<file path="src/rtl/latch_seq_pkg.sv">
// Shared state encoding and width helpers for the latch load sequencer.
package latch_seq_pkg;

    localparam logic [1:0] COLLECT = 2'd0;
    localparam logic [1:0] SETUP   = 2'd1;
    localparam logic [1:0] ENABLE  = 2'd2;
    localparam logic [1:0] HOLD    = 2'd3;

    function automatic int count_width(input int width);
        return $clog2(width + 1);
    endfunction

    // Wide enough to hold the longest window length.
    function automatic int timer_width(input int setup_cyc, input int en_cyc, input int hold_cyc);
        int m;
        m = setup_cyc;
        if (en_cyc > m)   m = en_cyc;
        if (hold_cyc > m) m = hold_cyc;
        return (m < 1) ? 1 : $clog2(m + 1);
    endfunction

endpackage

</file>
<file path="src/rtl/latch_load_sequencer_phase_timer.sv">
// Loadable down-counter timing the SETUP, ENABLE and HOLD windows.
module phase_timer #(
    parameter int TW = 1
) (
    input  logic          clk,
    input  logic          rst,
    input  logic          load_i,
    input  logic [TW-1:0] load_val_i,
    output logic          tc_o
);

    logic [TW-1:0] count_q;
    logic [TW-1:0] count_d;

    always_comb begin
        count_d = count_q;
        if (load_i) begin
            count_d = load_val_i;
        end else if (count_q != '0) begin
            count_d = count_q - 1'b1;
        end
    end

    always_ff @(posedge clk) begin
        if (rst) begin
            count_q <= '0;
        end else begin
            count_q <= count_d;
        end
    end

    // Terminal count: the current window ends at the next edge.
    assign tc_o = (count_q == '0);

endmodule

</file>
<file path="src/rtl/latch_load_sequencer.sv">
// Collects a serial word and drives it to a latch bank with a framed enable pulse.
module latch_load_sequencer
    import latch_seq_pkg::*;
#(
    parameter int WIDTH     = 4,
    parameter int SETUP_CYC = 1,
    parameter int EN_CYC    = 1,
    parameter int HOLD_CYC  = 1
) (
    input  logic             clk,
    input  logic             rst,
    input  logic             s_data,
    input  logic             s_valid,
    output logic             s_ready,
    output logic [WIDTH-1:0] d_out,
    output logic             en_out,
    output logic             busy,
    output logic             done
);

    localparam int CW = count_width(WIDTH);
    localparam int TW = timer_width(SETUP_CYC, EN_CYC, HOLD_CYC);

    localparam logic [CW-1:0] LAST_BIT = CW'(WIDTH - 1);
    localparam logic [TW-1:0] SETUP_LD = TW'(SETUP_CYC - 1);
    localparam logic [TW-1:0] EN_LD    = TW'(EN_CYC - 1);
    localparam logic [TW-1:0] HOLD_LD  = TW'(HOLD_CYC - 1);

    logic [1:0]       state_q, state_d;
    logic [CW-1:0]    count_q, count_d;
    logic [WIDTH-2:0] shreg_q, shreg_d;
    logic [WIDTH-1:0] d_out_q, d_out_d;
    logic             en_q, en_d;
    logic             done_q, done_d;

    logic             timer_load;
    logic [TW-1:0]    timer_val;
    logic             timer_tc;
    logic [WIDTH-1:0] shifted;

    assign shifted = {shreg_q, s_data};

    phase_timer #(
        .TW(TW)
    ) u_phase_timer (
        .clk       (clk),
        .rst       (rst),
        .load_i    (timer_load),
        .load_val_i(timer_val),
        .tc_o      (timer_tc)
    );

    always_comb begin
        state_d    = state_q;
        count_d    = count_q;
        shreg_d    = shreg_q;
        d_out_d    = d_out_q;
        en_d       = en_q;
        done_d     = 1'b0;
        timer_load = 1'b0;
        timer_val  = '0;
        case (state_q)
            COLLECT: begin
                if (s_valid) begin
                    if (count_q == LAST_BIT) begin
                        d_out_d    = shifted;
                        count_d    = '0;
                        shreg_d    = '0;
                        state_d    = SETUP;
                        timer_load = 1'b1;
                        timer_val  = SETUP_LD;
                    end else begin
                        shreg_d = shifted[WIDTH-2:0];
                        count_d = count_q + 1'b1;
                    end
                end
            end
            SETUP: begin
                if (timer_tc) begin
                    state_d    = ENABLE;
                    en_d       = 1'b1;
                    timer_load = 1'b1;
                    timer_val  = EN_LD;
                end
            end
            ENABLE: begin
                if (timer_tc) begin
                    state_d    = HOLD;
                    en_d       = 1'b0;
                    timer_load = 1'b1;
                    timer_val  = HOLD_LD;
                end
            end
            HOLD: begin
                if (timer_tc) begin
                    state_d = COLLECT;
                    done_d  = 1'b1;
                end
            end
            default: begin
                state_d = COLLECT;
                en_d    = 1'b0;
            end
        endcase
    end

    always_ff @(posedge clk) begin
        if (rst) begin
            state_q <= COLLECT;
            count_q <= '0;
            shreg_q <= '0;
            d_out_q <= '0;
            en_q    <= 1'b0;
            done_q  <= 1'b0;
        end else begin
            state_q <= state_d;
            count_q <= count_d;
            shreg_q <= shreg_d;
            d_out_q <= d_out_d;
            en_q    <= en_d;
            done_q  <= done_d;
        end
    end

    // Ready is decoded from state alone so s_valid never reaches it combinationally.
    assign s_ready = (state_q == COLLECT);
    assign busy    = (state_q != COLLECT);
    assign d_out   = d_out_q;
    assign en_out  = en_q;
    assign done    = done_q;

endmodule

</file>
<file path="config.mk">
export PLATFORM = asap7
export DESIGN_NAME = latch_load_sequencer
export DESIGN_NICKNAME = d
export VERILOG_FILES = /design/src/rtl/latch_seq_pkg.sv /design/src/rtl/latch_load_sequencer_phase_timer.sv /design/src/rtl/latch_load_sequencer.sv
export SDC_FILE = /design/constraint.sdc
export NUM_CORES = 1
export LEC_CHECK = 0
export BUFFER_PORTS_ARGS = -buffer_cell BUFx4_ASAP7_75t_R
export CORE_MARGIN = 2
export CORE_UTILIZATION = 57
export CORNER = WC
export CTS_BUF_LIST = BUFx4_ASAP7_75t_R BUFx8_ASAP7_75t_R
export CTS_CLUSTER_DIAMETER = 15
export CTS_CLUSTER_SIZE = 14
export DETAILED_ROUTE_END_ITERATION = 6
export PLACE_DENSITY = 0.81
export SKIP_LAST_GASP = 1
export SLEW_MARGIN = 25
export SYNTH_ARGS = -nofsm -noshare
export SYNTH_HDL_FRONTEND = slang
export SYNTH_SLANG_ARGS = --single-unit
</file>
<file path="constraint.sdc">
# times in ps, capacitances in fF
create_clock -name clk -period 305 [get_ports clk]
set_clock_uncertainty 20 [all_clocks]
set_input_delay 45.75 -clock clk [delete_from_list [all_inputs] [get_ports clk]]
set_output_delay 45.75 -clock clk [all_outputs]
set_load 2 [all_outputs]
</file>
<file path="asap7_excerpts/config.mk">
# Excerpt of asap7/config.mk
# A value set with ?= is a default, which the design's own settings replace.
export DONT_USE_CELLS          = *x1p*_ASAP7* *xp*_ASAP7*
export DONT_USE_CELLS          += SDF* ICG*
export IO_PLACER_H             ?= M4
export IO_PLACER_V             ?= M5
export PLACE_DENSITY ?= 0.60
export MIN_ROUTING_LAYER       ?= M2
export MIN_CLK_ROUTING_LAYER   ?= M4
export MAX_ROUTING_LAYER       ?= M7
</file>
<file path="asap7_excerpts/tech.lef">
# Excerpt of asap7/lef/asap7_tech_1x_201209.lef
LAYER M1
  TYPE ROUTING ;
  DIRECTION VERTICAL ;
  PITCH 0.036 ;
  WIDTH 0.018 ;
END M1
LAYER M2
  TYPE ROUTING ;
  DIRECTION HORIZONTAL ;
  WIDTH 0.018 ;
  PITCH 0.045 0.036 ;
END M2
LAYER M3
  TYPE ROUTING ;
  DIRECTION VERTICAL ;
  PITCH 0.036 ;
  WIDTH 0.018 ;
END M3
LAYER M4
  TYPE ROUTING ;
  DIRECTION HORIZONTAL ;
  PITCH 0.048 ;
  WIDTH 0.024 ;
END M4
LAYER M5
  TYPE ROUTING ;
  DIRECTION VERTICAL ;
  PITCH 0.048 ;
  WIDTH 0.024 ;
END M5
LAYER M6
  TYPE ROUTING ;
  DIRECTION HORIZONTAL ;
  PITCH 0.064 ;
  WIDTH 0.032 ;
END M6
LAYER M7
  TYPE ROUTING ;
  DIRECTION VERTICAL ;
  PITCH 0.064 ;
  WIDTH 0.032 ;
  TYPE ROUTING ;
  DIRECTION VERTICAL ;
END M7
# Excerpt of asap7/lef/asap7sc7p5t_28_R_1x_220121a.lef
SITE asap7sc7p5t
  CLASS CORE ;
  SIZE 0.054 BY 0.270 ;
END asap7sc7p5t
</file>
<file path="asap7_excerpts/setRC.tcl">
# Excerpt of asap7/setRC.tcl
# Resistance in kohm and capacitance in fF, per um of wire. Final timing uses extracted values instead.
set_layer_rc -layer M2 -resistance 4.62311E-02 -capacitance 1.84542E-01
set_layer_rc -layer M3 -resistance 3.63251E-02 -capacitance 1.53955E-01
set_layer_rc -layer M4 -resistance 2.03083E-02 -capacitance 1.89434E-01
set_layer_rc -layer M5 -resistance 1.93005E-02 -capacitance 1.71593E-01
set_layer_rc -layer M6 -resistance 1.18619E-02 -capacitance 1.76146E-01
set_layer_rc -layer M7 -resistance 1.25311E-02 -capacitance 1.47030E-01
set_wire_rc -signal -resistance 3.23151E-02 -capacitance 1.73323E-01
set_wire_rc -clock -resistance 5.13971E-02 -capacitance 1.44549E-01
</file>
<file path="asap7_excerpts/cells.lib">
/* Excerpt of the cell library that the flow read, with its values unchanged. Cells: for some kinds
   of gate, the type with the most total area after synthesis of run 1. It also covers part of the
   worst setup path after layout of run 1. Delay tables are given for some arcs of that path, cut to
   the rows and columns near its slews and loads. All files have the units and conditions of the
   first. Other cells, attributes and tables are omitted. */
/* asap7/lib/NLDM/asap7sc7p5t_AO_RVT_SS_nldm_211120.lib.gz */
library (asap7sc7p5t_AO_RVT_SS_nldm_211120) {
  delay_model : table_lookup;
  capacitive_load_unit (1,ff);
  leakage_power_unit : "1pW";
  time_unit : "1ps";
  voltage_unit : "1V";
  nom_temperature : 100;
  nom_voltage : 0.63;
  operating_conditions (PVT_0P63V_100C) {
    process : 1;
    temperature : 100;
    voltage : 0.63;
  }
  cell (AOI211x1_ASAP7_75t_R) {
    area : 0.17496;
    leakage_power () {
      value : 1473.67;
    }
    pin (Y) {
      direction : output;
      function : "(!A1 * !B * !C) + (!A2 * !B * !C)";
      max_capacitance : 46.08;
    }
    pin (A1) {
      direction : input;
      capacitance : 0.760731;
    }
    pin (A2) {
      direction : input;
      capacitance : 0.842862;
    }
    pin (B) {
      direction : input;
      capacitance : 0.820116;
    }
    pin (C) {
      direction : input;
      capacitance : 0.904409;
    }
  }
}
/* asap7/lib/NLDM/asap7sc7p5t_INVBUF_RVT_SS_nldm_220122.lib.gz */
library (asap7sc7p5t_INVBUF_RVT_SS_nldm_211120) {
  lu_table_template (delay_template_7x7_x1) {
    variable_1 : input_net_transition;
    variable_2 : total_output_net_capacitance;
  }
  cell (BUFx3_ASAP7_75t_R) {
    area : 0.08748;
    pin (Y) {
      direction : output;
      function : "A";
      max_capacitance : 92.16;
      timing () {
        related_pin : "A";
        timing_sense : positive_unate;
        timing_type : combinational;
        cell_fall (delay_template_7x7_x1) {
          index_1 ("10, 20, 40, 80");
          index_2 ("1.44, 2.88");
          values ( \
            "26.432, 29.8185", \
            "30.0864, 33.4763", \
            "37.0392, 40.4033", \
            "47.6339, 51.3206" \
          );
        }
      }
    }
    pin (A) {
      direction : input;
      capacitance : 0.587707;
    }
  }
  cell (BUFx4_ASAP7_75t_R) {
    area : 0.10206;
    pin (Y) {
      direction : output;
      function : "A";
      max_capacitance : 184.32;
      timing () {
        related_pin : "A";
        timing_sense : positive_unate;
        timing_type : combinational;
        cell_rise (delay_template_7x7_x1) {
          index_1 ("20, 40");
          index_2 ("2.88, 5.76");
          values ( \
            "38.878, 44.8562", \
            "46.5593, 52.5005" \
          );
        }
      }
    }
    pin (A) {
      direction : input;
      capacitance : 0.511385;
    }
  }
  cell (INVx1_ASAP7_75t_R) {
    area : 0.04374;
    leakage_power () {
      value : 707.158;
    }
    pin (Y) {
      direction : output;
      function : "!A";
      max_capacitance : 46.08;
    }
    pin (A) {
      direction : input;
      capacitance : 0.578766;
    }
  }
}
/* asap7/lib/NLDM/asap7sc7p5t_SEQ_RVT_SS_nldm_220123.lib */
library (asap7sc7p5t_SEQ_RVT_SS_nldm_220123) {
  lu_table_template (delay_template_7x7) {
    variable_1 : input_net_transition;
    variable_2 : total_output_net_capacitance;
  }
  cell (DFFHQNx1_ASAP7_75t_R) {
    area : 0.2916;
    leakage_power () {
      value : 3148.24;
    }
    pin (QN) {
      direction : output;
      function : "IQN";
      max_capacitance : 46.08;
      timing () {
        related_pin : "CLK";
        timing_sense : non_unate;
        timing_type : rising_edge;
        cell_fall (delay_template_7x7) {
          index_1 ("20, 40");
          index_2 ("0.72, 1.44");
          values ( \
            "74.375, 82.6789", \
            "81.2066, 89.5065" \
          );
        }
      }
    }
    pin (CLK) {
      direction : input;
      capacitance : 0.446638;
    }
    pin (D) {
      direction : input;
      capacitance : 0.524726;
    }
    ff (IQN,IQNN) {
      clocked_on : "CLK";
      next_state : "!D";
    }
  }
}
/* asap7/lib/NLDM/asap7sc7p5t_SIMPLE_RVT_SS_nldm_211120.lib.gz */
library (asap7sc7p5t_SIMPLE_RVT_SS_nldm_211120) {
  lu_table_template (delay_template_7x7_x1) {
    variable_1 : input_net_transition;
    variable_2 : total_output_net_capacitance;
  }
  cell (NAND2x2_ASAP7_75t_R) {
    area : 0.1458;
    pin (Y) {
      direction : output;
      function : "(!A) + (!B)";
      max_capacitance : 92.16;
      timing () {
        related_pin : "B";
        timing_sense : negative_unate;
        timing_type : combinational;
        cell_rise (delay_template_7x7_x1) {
          index_1 ("5, 10, 20, 40");
          index_2 ("1.44, 2.88");
          values ( \
            "12.5531, 17.464", \
            "14.2328, 19.1879", \
            "17.7064, 22.496", \
            "23.2688, 29.5775" \
          );
        }
      }
    }
    pin (A) {
      direction : input;
      capacitance : 1.79122;
    }
    pin (B) {
      direction : input;
      capacitance : 1.91095;
    }
  }
}
</file>
-- Word level (Yosys, flattened, before mapping)
Cells that the tools add are included.
- add/subtract/negate cells: 2
- equal/unequal tests: 9
- muxes and demuxes: 15
- bitwise gates (word level): 2
- reduce and logical (&&, ||, !) cells: 10
- operators with widths (operator ; number):
    2-bit 2-to-1 mux ; 5
    2-bit != test, second input constant ; 4
    2-bit one-hot mux with 4 select lines ; 1
    3-bit 2-to-1 mux ; 2
    3-bit AND reduction ; 2
    1-bit 2-to-1 mux ; 5
    5-bit AND reduction ; 1
    2-bit equality test, second input constant ; 2
    1-bit one-hot mux with 2 select lines ; 2
    2-bit nonzero test ; 2
    2-bit OR reduction ; 2
    3-bit by 1-bit adder with 3-bit output, second input constant ; 1
    3-bit by 2-bit equality test with 1-bit output, second input constant ; 1
    3-bit OR reduction ; 1
    2-bit by 1-bit equality test with 1-bit output, second input constant ; 1
    2-bit zero test ; 1
    2-bit by 1-bit != test with 1-bit output, second input constant ; 1
    1-bit inverter ; 2
    2-bit AND reduction ; 1
    1-bit subtractor, second input constant ; 1
- register bits after elaboration: 15
- input port bits: 4
- logic and storage cells: 45

-- Depth between registers and ports, before layout
Gate-level depths: netlist of run 1.
- depth after elaboration: 5
- gate-level depth with buffers: 5
- mapped depth without buffers: 3

-- By module
From an unflattened synthesis of run 1, not the netlist that was laid out.
- cells, all modules: 73
- area total of the unflattened synthesis: 9.944 µm²
- modules (own cells, without submodules) (module ; times used ; cells an instance ; area each (µm²)):
    latch_load_sequencer ; 1 ; 70 ; 9.492
    phase_timer ; 1 ; 3 ; 0.452

-- Worst setup path after synthesis of run 1
OpenSTA, ideal clock, no wires.
- kind: register to register
- start point: register state_q[1]
- end point: register d_out_q[0] (netlist: d_out[0])
- arrival: 242.9 ps
- path slack: 13.4 ps
- stages on the path, launching flop included: 5
- path buffers: 1
- period minus slack after synthesis: 291.6 ps
- path through: DFFHQNx1 BUFx6f AND3x4 AND5x1 AO21x1
- longest elaborated chain between the ends: 2
- RTL lines (item ; RTL line ; RTL):
    start, declared ; latch_load_sequencer.sv:29 ; logic [1:0] state_q, state_d;
    start signal, assigned ; latch_load_sequencer.sv:116 ; state_q <= state_d;
    2-bit zero test ; latch_load_sequencer.sv:62 ; case (state_q)
    3-bit AND reduction (no line) ; n/a ;
    end signal, assigned ; latch_load_sequencer.sv:119 ; d_out_q <= d_out_d;
    end, declared ; latch_load_sequencer.sv:32 ; logic [WIDTH-1:0] d_out_q, d_out_d;
No other way between the ends.
A chain may end at the register's enable or synchronous reset.

-- Final worst setup path of run 1
- start point: register state_q[0]
- end point: output port busy
- longest elaborated chain between the ends: 1
- RTL lines (item ; RTL line ; RTL):
    2-bit nonzero test ; latch_load_sequencer.sv:127 ; assign busy = (state_q != COLLECT);
    end, declared ; latch_load_sequencer.sv:17 ; output logic busy,
No other way between the ends.

-- Use of the excerpt's cells after synthesis of run 1
- cells by type (cell ; number ; total area (µm²)):
    DFFHQNx1 ; 15 ; 4.374
    AOI211x1 ; 5 ; 0.875
    INVx1 ; 13 ; 0.569
    types not in the excerpt (22) ; 36 ; 4.039
    total ; 69 ; 9.856

-- Slew, load and delay along the final worst setup path of run 1
Loads are pin plus wire capacitance. Wire resistance can move a delay away from a plain table lookup.
- kind: register to output
- clock arrival at the launching flip-flop: 70.5 ps
- arcs (cell ; arc ; transitions ; input wire delay (ps) ; slew at the input (ps) ; fanout ; load capacitance (fF) ; arc delay (ps) ; output arrival (ps)):
    DFFHQNx1 ; CLK -> QN ; rise -> fall ; 0.0 ; 28.0 ; 2 ; 1.39 ; 84.8 ; 155.3
    BUFx3 ; A -> Y ; fall -> fall ; 0.2 ; 39.2 ; 2 ; 2.66 ; 39.5 ; 195.0
    NAND2x2 ; B -> Y ; fall -> rise ; 0.2 ; 17.0 ; 2 ; 1.69 ; 17.5 ; 212.7
    BUFx4 ; A -> Y ; rise -> rise ; 0.1 ; 22.7 ; 1 ; 2.22 ; 38.5 ; 251.3
- arrival: 251.5 ps
- required time: 239.3 ps
- path slack: -12.2 ps

==> metrics.txt, run 1 <==
fillers between 70 and 80; Pleak about 170 nW; CTS Root Cell BUFx4; unrepaired setup endpoints after global routing yes; min cycle time layout about 320 ps; Max Fclk 3152 MHz; Starting Density a little under two thirds; routed length on M2 ~65 um; post-synth net total 73; hpwl dp between 100 and 150 um; first-pass GRT wire length about 270 um; die extent in y roughly 8.2 um; nets@finish 97; number of global-route vias before repair roughly 650; Ports 12; port bufs 11; drt drc 0; Crit Path Max Fanout 2; Crit. End Element primary output; DRT iter0 DRCs 11; Hold/Removal Path Class in2reg; Seq cells post-synth 15; die width a little over 8 um; Final Hold Vio Count 0; max layer used M5; crit share post-route 104.0%; Reg2Reg Setup Slack about 3.1 ps; crit path launch type register; DRT Pass-1 Iters 2; M3 routed WL 72 um; count of final max-slew check failures 0; status complete, but fails checks; latest clock arrival within the worst-skew pair between 70 and 80 ps; VDD IR max roughly 2000 uV; Tot GR Track Use ~3.1%; worst hold start rst; sequential cell area fraction in the yosys report between 40% and 50%; fin worst setup slack -12.23 ps; Avg Vias per Cell about 5.4; slew of the pin with the lowest slew margin about 74 ps; cell area after synthesis between 9 and 10 um2; global placement routability congestion approximately 0.51; Placement Cell Area between 10 and 15 um2; synth warn 1; CTS sink count 15; CTS tree built; hold_ws about 14 ps; Clock Path Buffers 2; WP data required between 200 and 250 ps; failing checks setup timing; Avg Cell Area, Syn 0.1428 um2; Final setup viols 2; pin count of the biggest net entering global routing 12; CTS buffer count 3; Core Footprint 15.51 um2; CP startpoint state_q[0]; ANT cells 0; TNS Setup -23.43 ps; Detailed Route WL 157 um; Max Cap Viol 0; Rows 14; CP arrival between 200 and 300 ps; M4 wire length approximately 11 um; die area 66.55 um2; ratio of cells with drive above 1 in the final layout ~45%; RR Startpoint state_q[0]; Synth Instances 69; Final Util just over 80%; most common cell after layout, fill and taps aside DFFHQNx1; Power, Total 0.09175 mW; Yosys cell types 25; Area growth syn-to-layout 29.29%; Via Count between 600 and 700; H-tree depth 1; Detail Route Antenna Nets 0; design area roughly 13 um2; Overflow after GRT 0; cells on worst reg2reg path 4; commonest non-fill, non-tap cells in the layout DFFHQNx1 (15), BUFx4 (13), INVx1 (12); Hold Crit Endpoint count_q[1]; post-DR wirelength/cell between 1 and 1.5 um; Slew headroom approximately three quarters; hold depth 3; Worst-path clk slew roughly 28 ps; Worst R2R End d_out[0]; kind of critical path reg2out; power density over the cells 7200 nW/um2
cell families (layout without fill, tap and decap cells):
| group | Yosys count | count (layout) | share of synthesized area [%] |
|---|---|---|---|
| buffers and inverters | 18 | 41 | 10.95 |
| XOR/XNOR | 1 | 1 | 1.627 |
| AO/OA/AOI/OAI | 17 | 17 | 23.08 |
| AND/OR/NAND/NOR | 17 | 17 | 19.53 |
| other | 1 | 1 | 0.4438 |
| flip-flops | 15 | 15 | 44.38 |
power by group:
group          switching (mW)  internal [mW]
clock network          0.0148         0.0145
logic                 0.00584        0.00687
registers             0.00130         0.0483
synth_stat cells, drive strengths merged:
cell / count / area share, %
AND2: 2 / 1.8
AND3: 2 / 3.0
AND4: 3 / 3.1
AND5: 1 / 1.2
AO21: 1 / 0.89
AO22: 1 / 1.3
AO32: 2 / 2.4
AOI21: 1 / 1.2
AOI211: 5 / 8.9
AOI221: 1 / 2.1
BUF: 5 / 5.2
DFFHQN: 15 / 44
INV: 13 / 5.8
NAND2: 1 / 0.89
NAND3: 1 / 3.0
NOR2: 4 / 3.6
OA21: 5 / 5.2
OAI21: 1 / 1.2
OR3: 1 / 0.89
OR4: 2 / 2.2
TIELO: 1 / 0.44
XNOR2: 1 / 1.6
worst max-delay path by stage:
stage | to | slack [ps] | cells after the start
after floorplan | d_out[0] | 13 | 4
after global placement | s_ready | 4 | 4
after detailed placement | s_ready | -0.7 | 4
after CTS | busy | -10 | 3
after global routing | busy | -19 | 3
final | busy | -12 | 3
worst max-delay path, cell delays in order, from the launching register on:
cell	delay [ps]
DFFHQNx1	85
BUFx3	40
NAND2x2	17
BUFx4	38
repair_timing:
action,in CTS,in global routing
setup endpoints to repair,2,7
endpoints found under the hold margin,6,1
pin swaps,1,0
setup buffers,4,0
hold buffers,1,1
resized for setup,6,0
final cells by class:
class | instances | area [um2] | area share [%]
flip-flops and latches | 15 | 4.374 | 34.32
multi-input cells | 35 | 4.418 | 34.67
clock inverters | 1 | 0.05832 | 0.4577
clock buffers | 3 | 0.3062 | 2.403
inverters | 13 | 0.5832 | 4.577
tie cells | 1 | 0.04374 | 0.3432
repair buffers | 24 | 2.143 | 16.82
well taps | 28 | 0.8165 | 6.407
sequential cells by signal, summed over array words and instances, names as in the netlist:
name and flops:
count_q 3, d_out 4, done 1, en_out 1, shreg_q 3, state_q 2, u_phase_timer.count_q 1
metrics by stage:
step / setup WS (ps) / instances
2_1_floorplan: 13.37 / 69
3_3_place_gp: 4.069 / 110
3_5_place_dp: -0.7070 / 110
4_1_cts: -9.869 / 119
5_1_grt: -18.50 / 120
6_report: -12.23 / 120
layer usage:
layer	track usage, %	vias to the layer above
M1	-	277
M2	5.997	336
M3	6.224	31
M4	1.280	9
M5	1.666	0
M6	0	0
M7	0	-
(Power assumes the default switching activity.)
==> inputs of run 2 (changes only) <==
REMOVE_ABC_BUFFERS = 1   (was unset)
==> metrics.txt, run 2 (synthesized netlist as in run 1, its figures left out) <==
status complete, but fails checks; failing checks setup timing; latest clock arrival within the worst-skew pair 70 ps (about the same); multi-input logic area 4.418 um2 (unchanged); ratio of cells with drive above 1 in the final layout 43.96% (-0.61 points); worst hold start rst; pin count of the biggest net entering global routing 12 (unchanged); cells on worst reg2reg path 4 (unchanged); DRT iter0 DRCs 13 (+2); Final Hold Vio Count 0 (unchanged); sequential power share 52.8% (-1.3 points); RR Startpoint state_q[1]; kind of critical path reg2out; slew of the pin with the lowest slew margin 72.03 ps (-2.258 ps); Via Count 646 (-1.1%); fillers 80 (+8.1%); Slew headroom 77.49% (+0.71 points); Max Cap Viol 0 (unchanged); register area 4.374 um2 (unchanged); clock group share of total power 34.1% (+2.2 points); VDD IR max 2506 uV (+22%); Placed Cells incl. Taps 109 (-0.91%); Ports 12 (unchanged); first-pass GRT wire length 271 um (-0.73%); Detail Route Antenna Nets 0 (unchanged); Crit. End Element primary output; CTS Root Cell BUFx4; Hold Crit Endpoint d_out[1]; DRT Pass-1 Iters 2 (unchanged); most common cell after layout, fill and taps aside DFFHQNx1; CTS tree built; number of global-route vias before repair 599 (-7.1%); Reg2Reg Setup Slack 1 ps (-2 ps); port bufs 11 (unchanged); Core Footprint 15.51 um2 (unchanged); count of final max-slew check failures 0 (unchanged); Sw Share 22.13% (-1.8 points); Final setup viols 2 (unchanged); Pleak 170.8 nW (about the same); TNS Setup -20.85 ps (+2.589 ps); Tot GR Track Use 3.160% (+0.043 points); commonest non-fill, non-tap cells in the layout DFFHQNx1 (15), BUFx4 (14), INVx1 (12); M4 wire length 13 um (+18%); Clock Path Buffers 2 (unchanged); die extent in y 8.158 um (unchanged); CP arrival 250 ps (about the same); Avg Vias per Cell 5.429 (-0.24%); ANT cells 0 (unchanged); hold depth 3 (unchanged); M3 routed WL 70 um (-2.8%); CTS buffer count 3 (unchanged); crit share post-route 103.5% (-0.47 points); hpwl dp 121.1 um (-2.6%); CP startpoint state_q[1]; Max Fclk 3167 MHz (+0.45%); Overflow after GRT 0 (unchanged); post-DR wirelength/cell 1.336 um (+2.1%); global placement routability congestion 0.4896 (-3.8%); power density over the cells 7412 nW/um2 (+2.9%); Hold/Removal Path Class in2reg; crit path launch type register; Detailed Route WL 159 um (+1.3%); Final Instance Count excl. Fillers 119 (-0.83%); Worst-path clk slew 27 ps (about the same); nets@finish 96 (-1.0%); min cycle time layout 315.8 ps (-1.422 ps); max reg flops 4 (unchanged); Crit Path Max Fanout 2 (unchanged); Worst R2R End d_out[0]; CTS sink count 15 (unchanged); Rows 14 (unchanged); H-tree depth 1 (unchanged); die area 66.55 um2 (unchanged); Starting Density 63.53% (unchanged); fin worst setup slack -10.81 ps (+1.422 ps); routed length on M2 67 um (+3.1%); unrepaired setup endpoints after global routing yes; Int Power 0.07321 mW (+5.1%); die width 8.158 um (unchanged); Area growth syn-to-layout 29.00%; WP data required 239 ps (about the same); max layer used M5; switching pwr 0.02086 mW (-4.9%); drt drc 0 (unchanged); Comb pwr share 13.1% (-0.9 points)
## run 2: worst max-delay path, stage by stage, from the launching register on
cell      delay, ps
DFFHQNx1         83
BUFx3            38
NAND2x2          20
BUFx4            39
## run 2: per-layer routing
layer  track usage [%]  up-vias
M3               5.394       24
M6                   0        0
M4               1.828        9
M7                   0        -
M5               1.604        0
M2               6.740      338
M1                   -      275
## run 2: per-stage QoR
step / setup slack (ps) / power (mW) / instance area [um2] / hold slack, ps / util [%]
6_report: -10.81 / 0.09423 / 12.71 / 15.13 / 81.95
5_1_grt: -17.93 / 0.09715 / 12.71 / 16.56 / 81.95
4_1_cts: -10.68 / 0.09426 / 12.64 / 1.435 / 81.49
3_5_place_dp: 0.5399 / 0.06269 / 11.72 / 65.67 / 75.56
3_3_place_gp: 3.935 / 0.06257 / 11.72 / 65.72 / 75.56
2_1_floorplan: -18.02 / 0.05857 / 9.346 / 18.75 / -
## run 2: how the worst max path moves through the flow
stage	slack, ps	endpoint	cells past startpoint
global placement	4	s_ready	4
detailed placement	0.5	s_ready	4
global route	-18	busy	3
CTS	-11	busy	3
finish	-11	busy	3
floorplan	-18	d_out[0]	3
## run 2: repair_timing
action | CTS | global route
endpoints found under the setup margin | 2 | 7
hold buffers | 1 | 1
pin swaps | 1 | 1
setup buffers | 4 | 0
resized for setup | 6 | 0
hold endpoints to repair | 6 | 1
## run 2: final cells by class
type                            count  area share (%)
Multi-Input combinational cell     35           34.75
Sequential cell                    15           34.40
Timing Repair Buffer               23           16.28
Tap cell                           28           6.422
Inverter                           13           4.587
Clock buffer                        4           3.211
Tie cell                            1          0.3440
## run 2: power by group through the flow
stage / clock, mW / combinational (mW) / sequential (mW)
final: 0.0322 / 0.0123 / 0.0498
after detailed placement: 0 / 0.0111 / 0.0515
after global routing: 0.0345 / 0.0129 / 0.0498
after CTS: 0.0323 / 0.0122 / 0.0497
after global placement: 0 / 0.0110 / 0.0515
after floorplan: 0 / 0.00691 / 0.0517
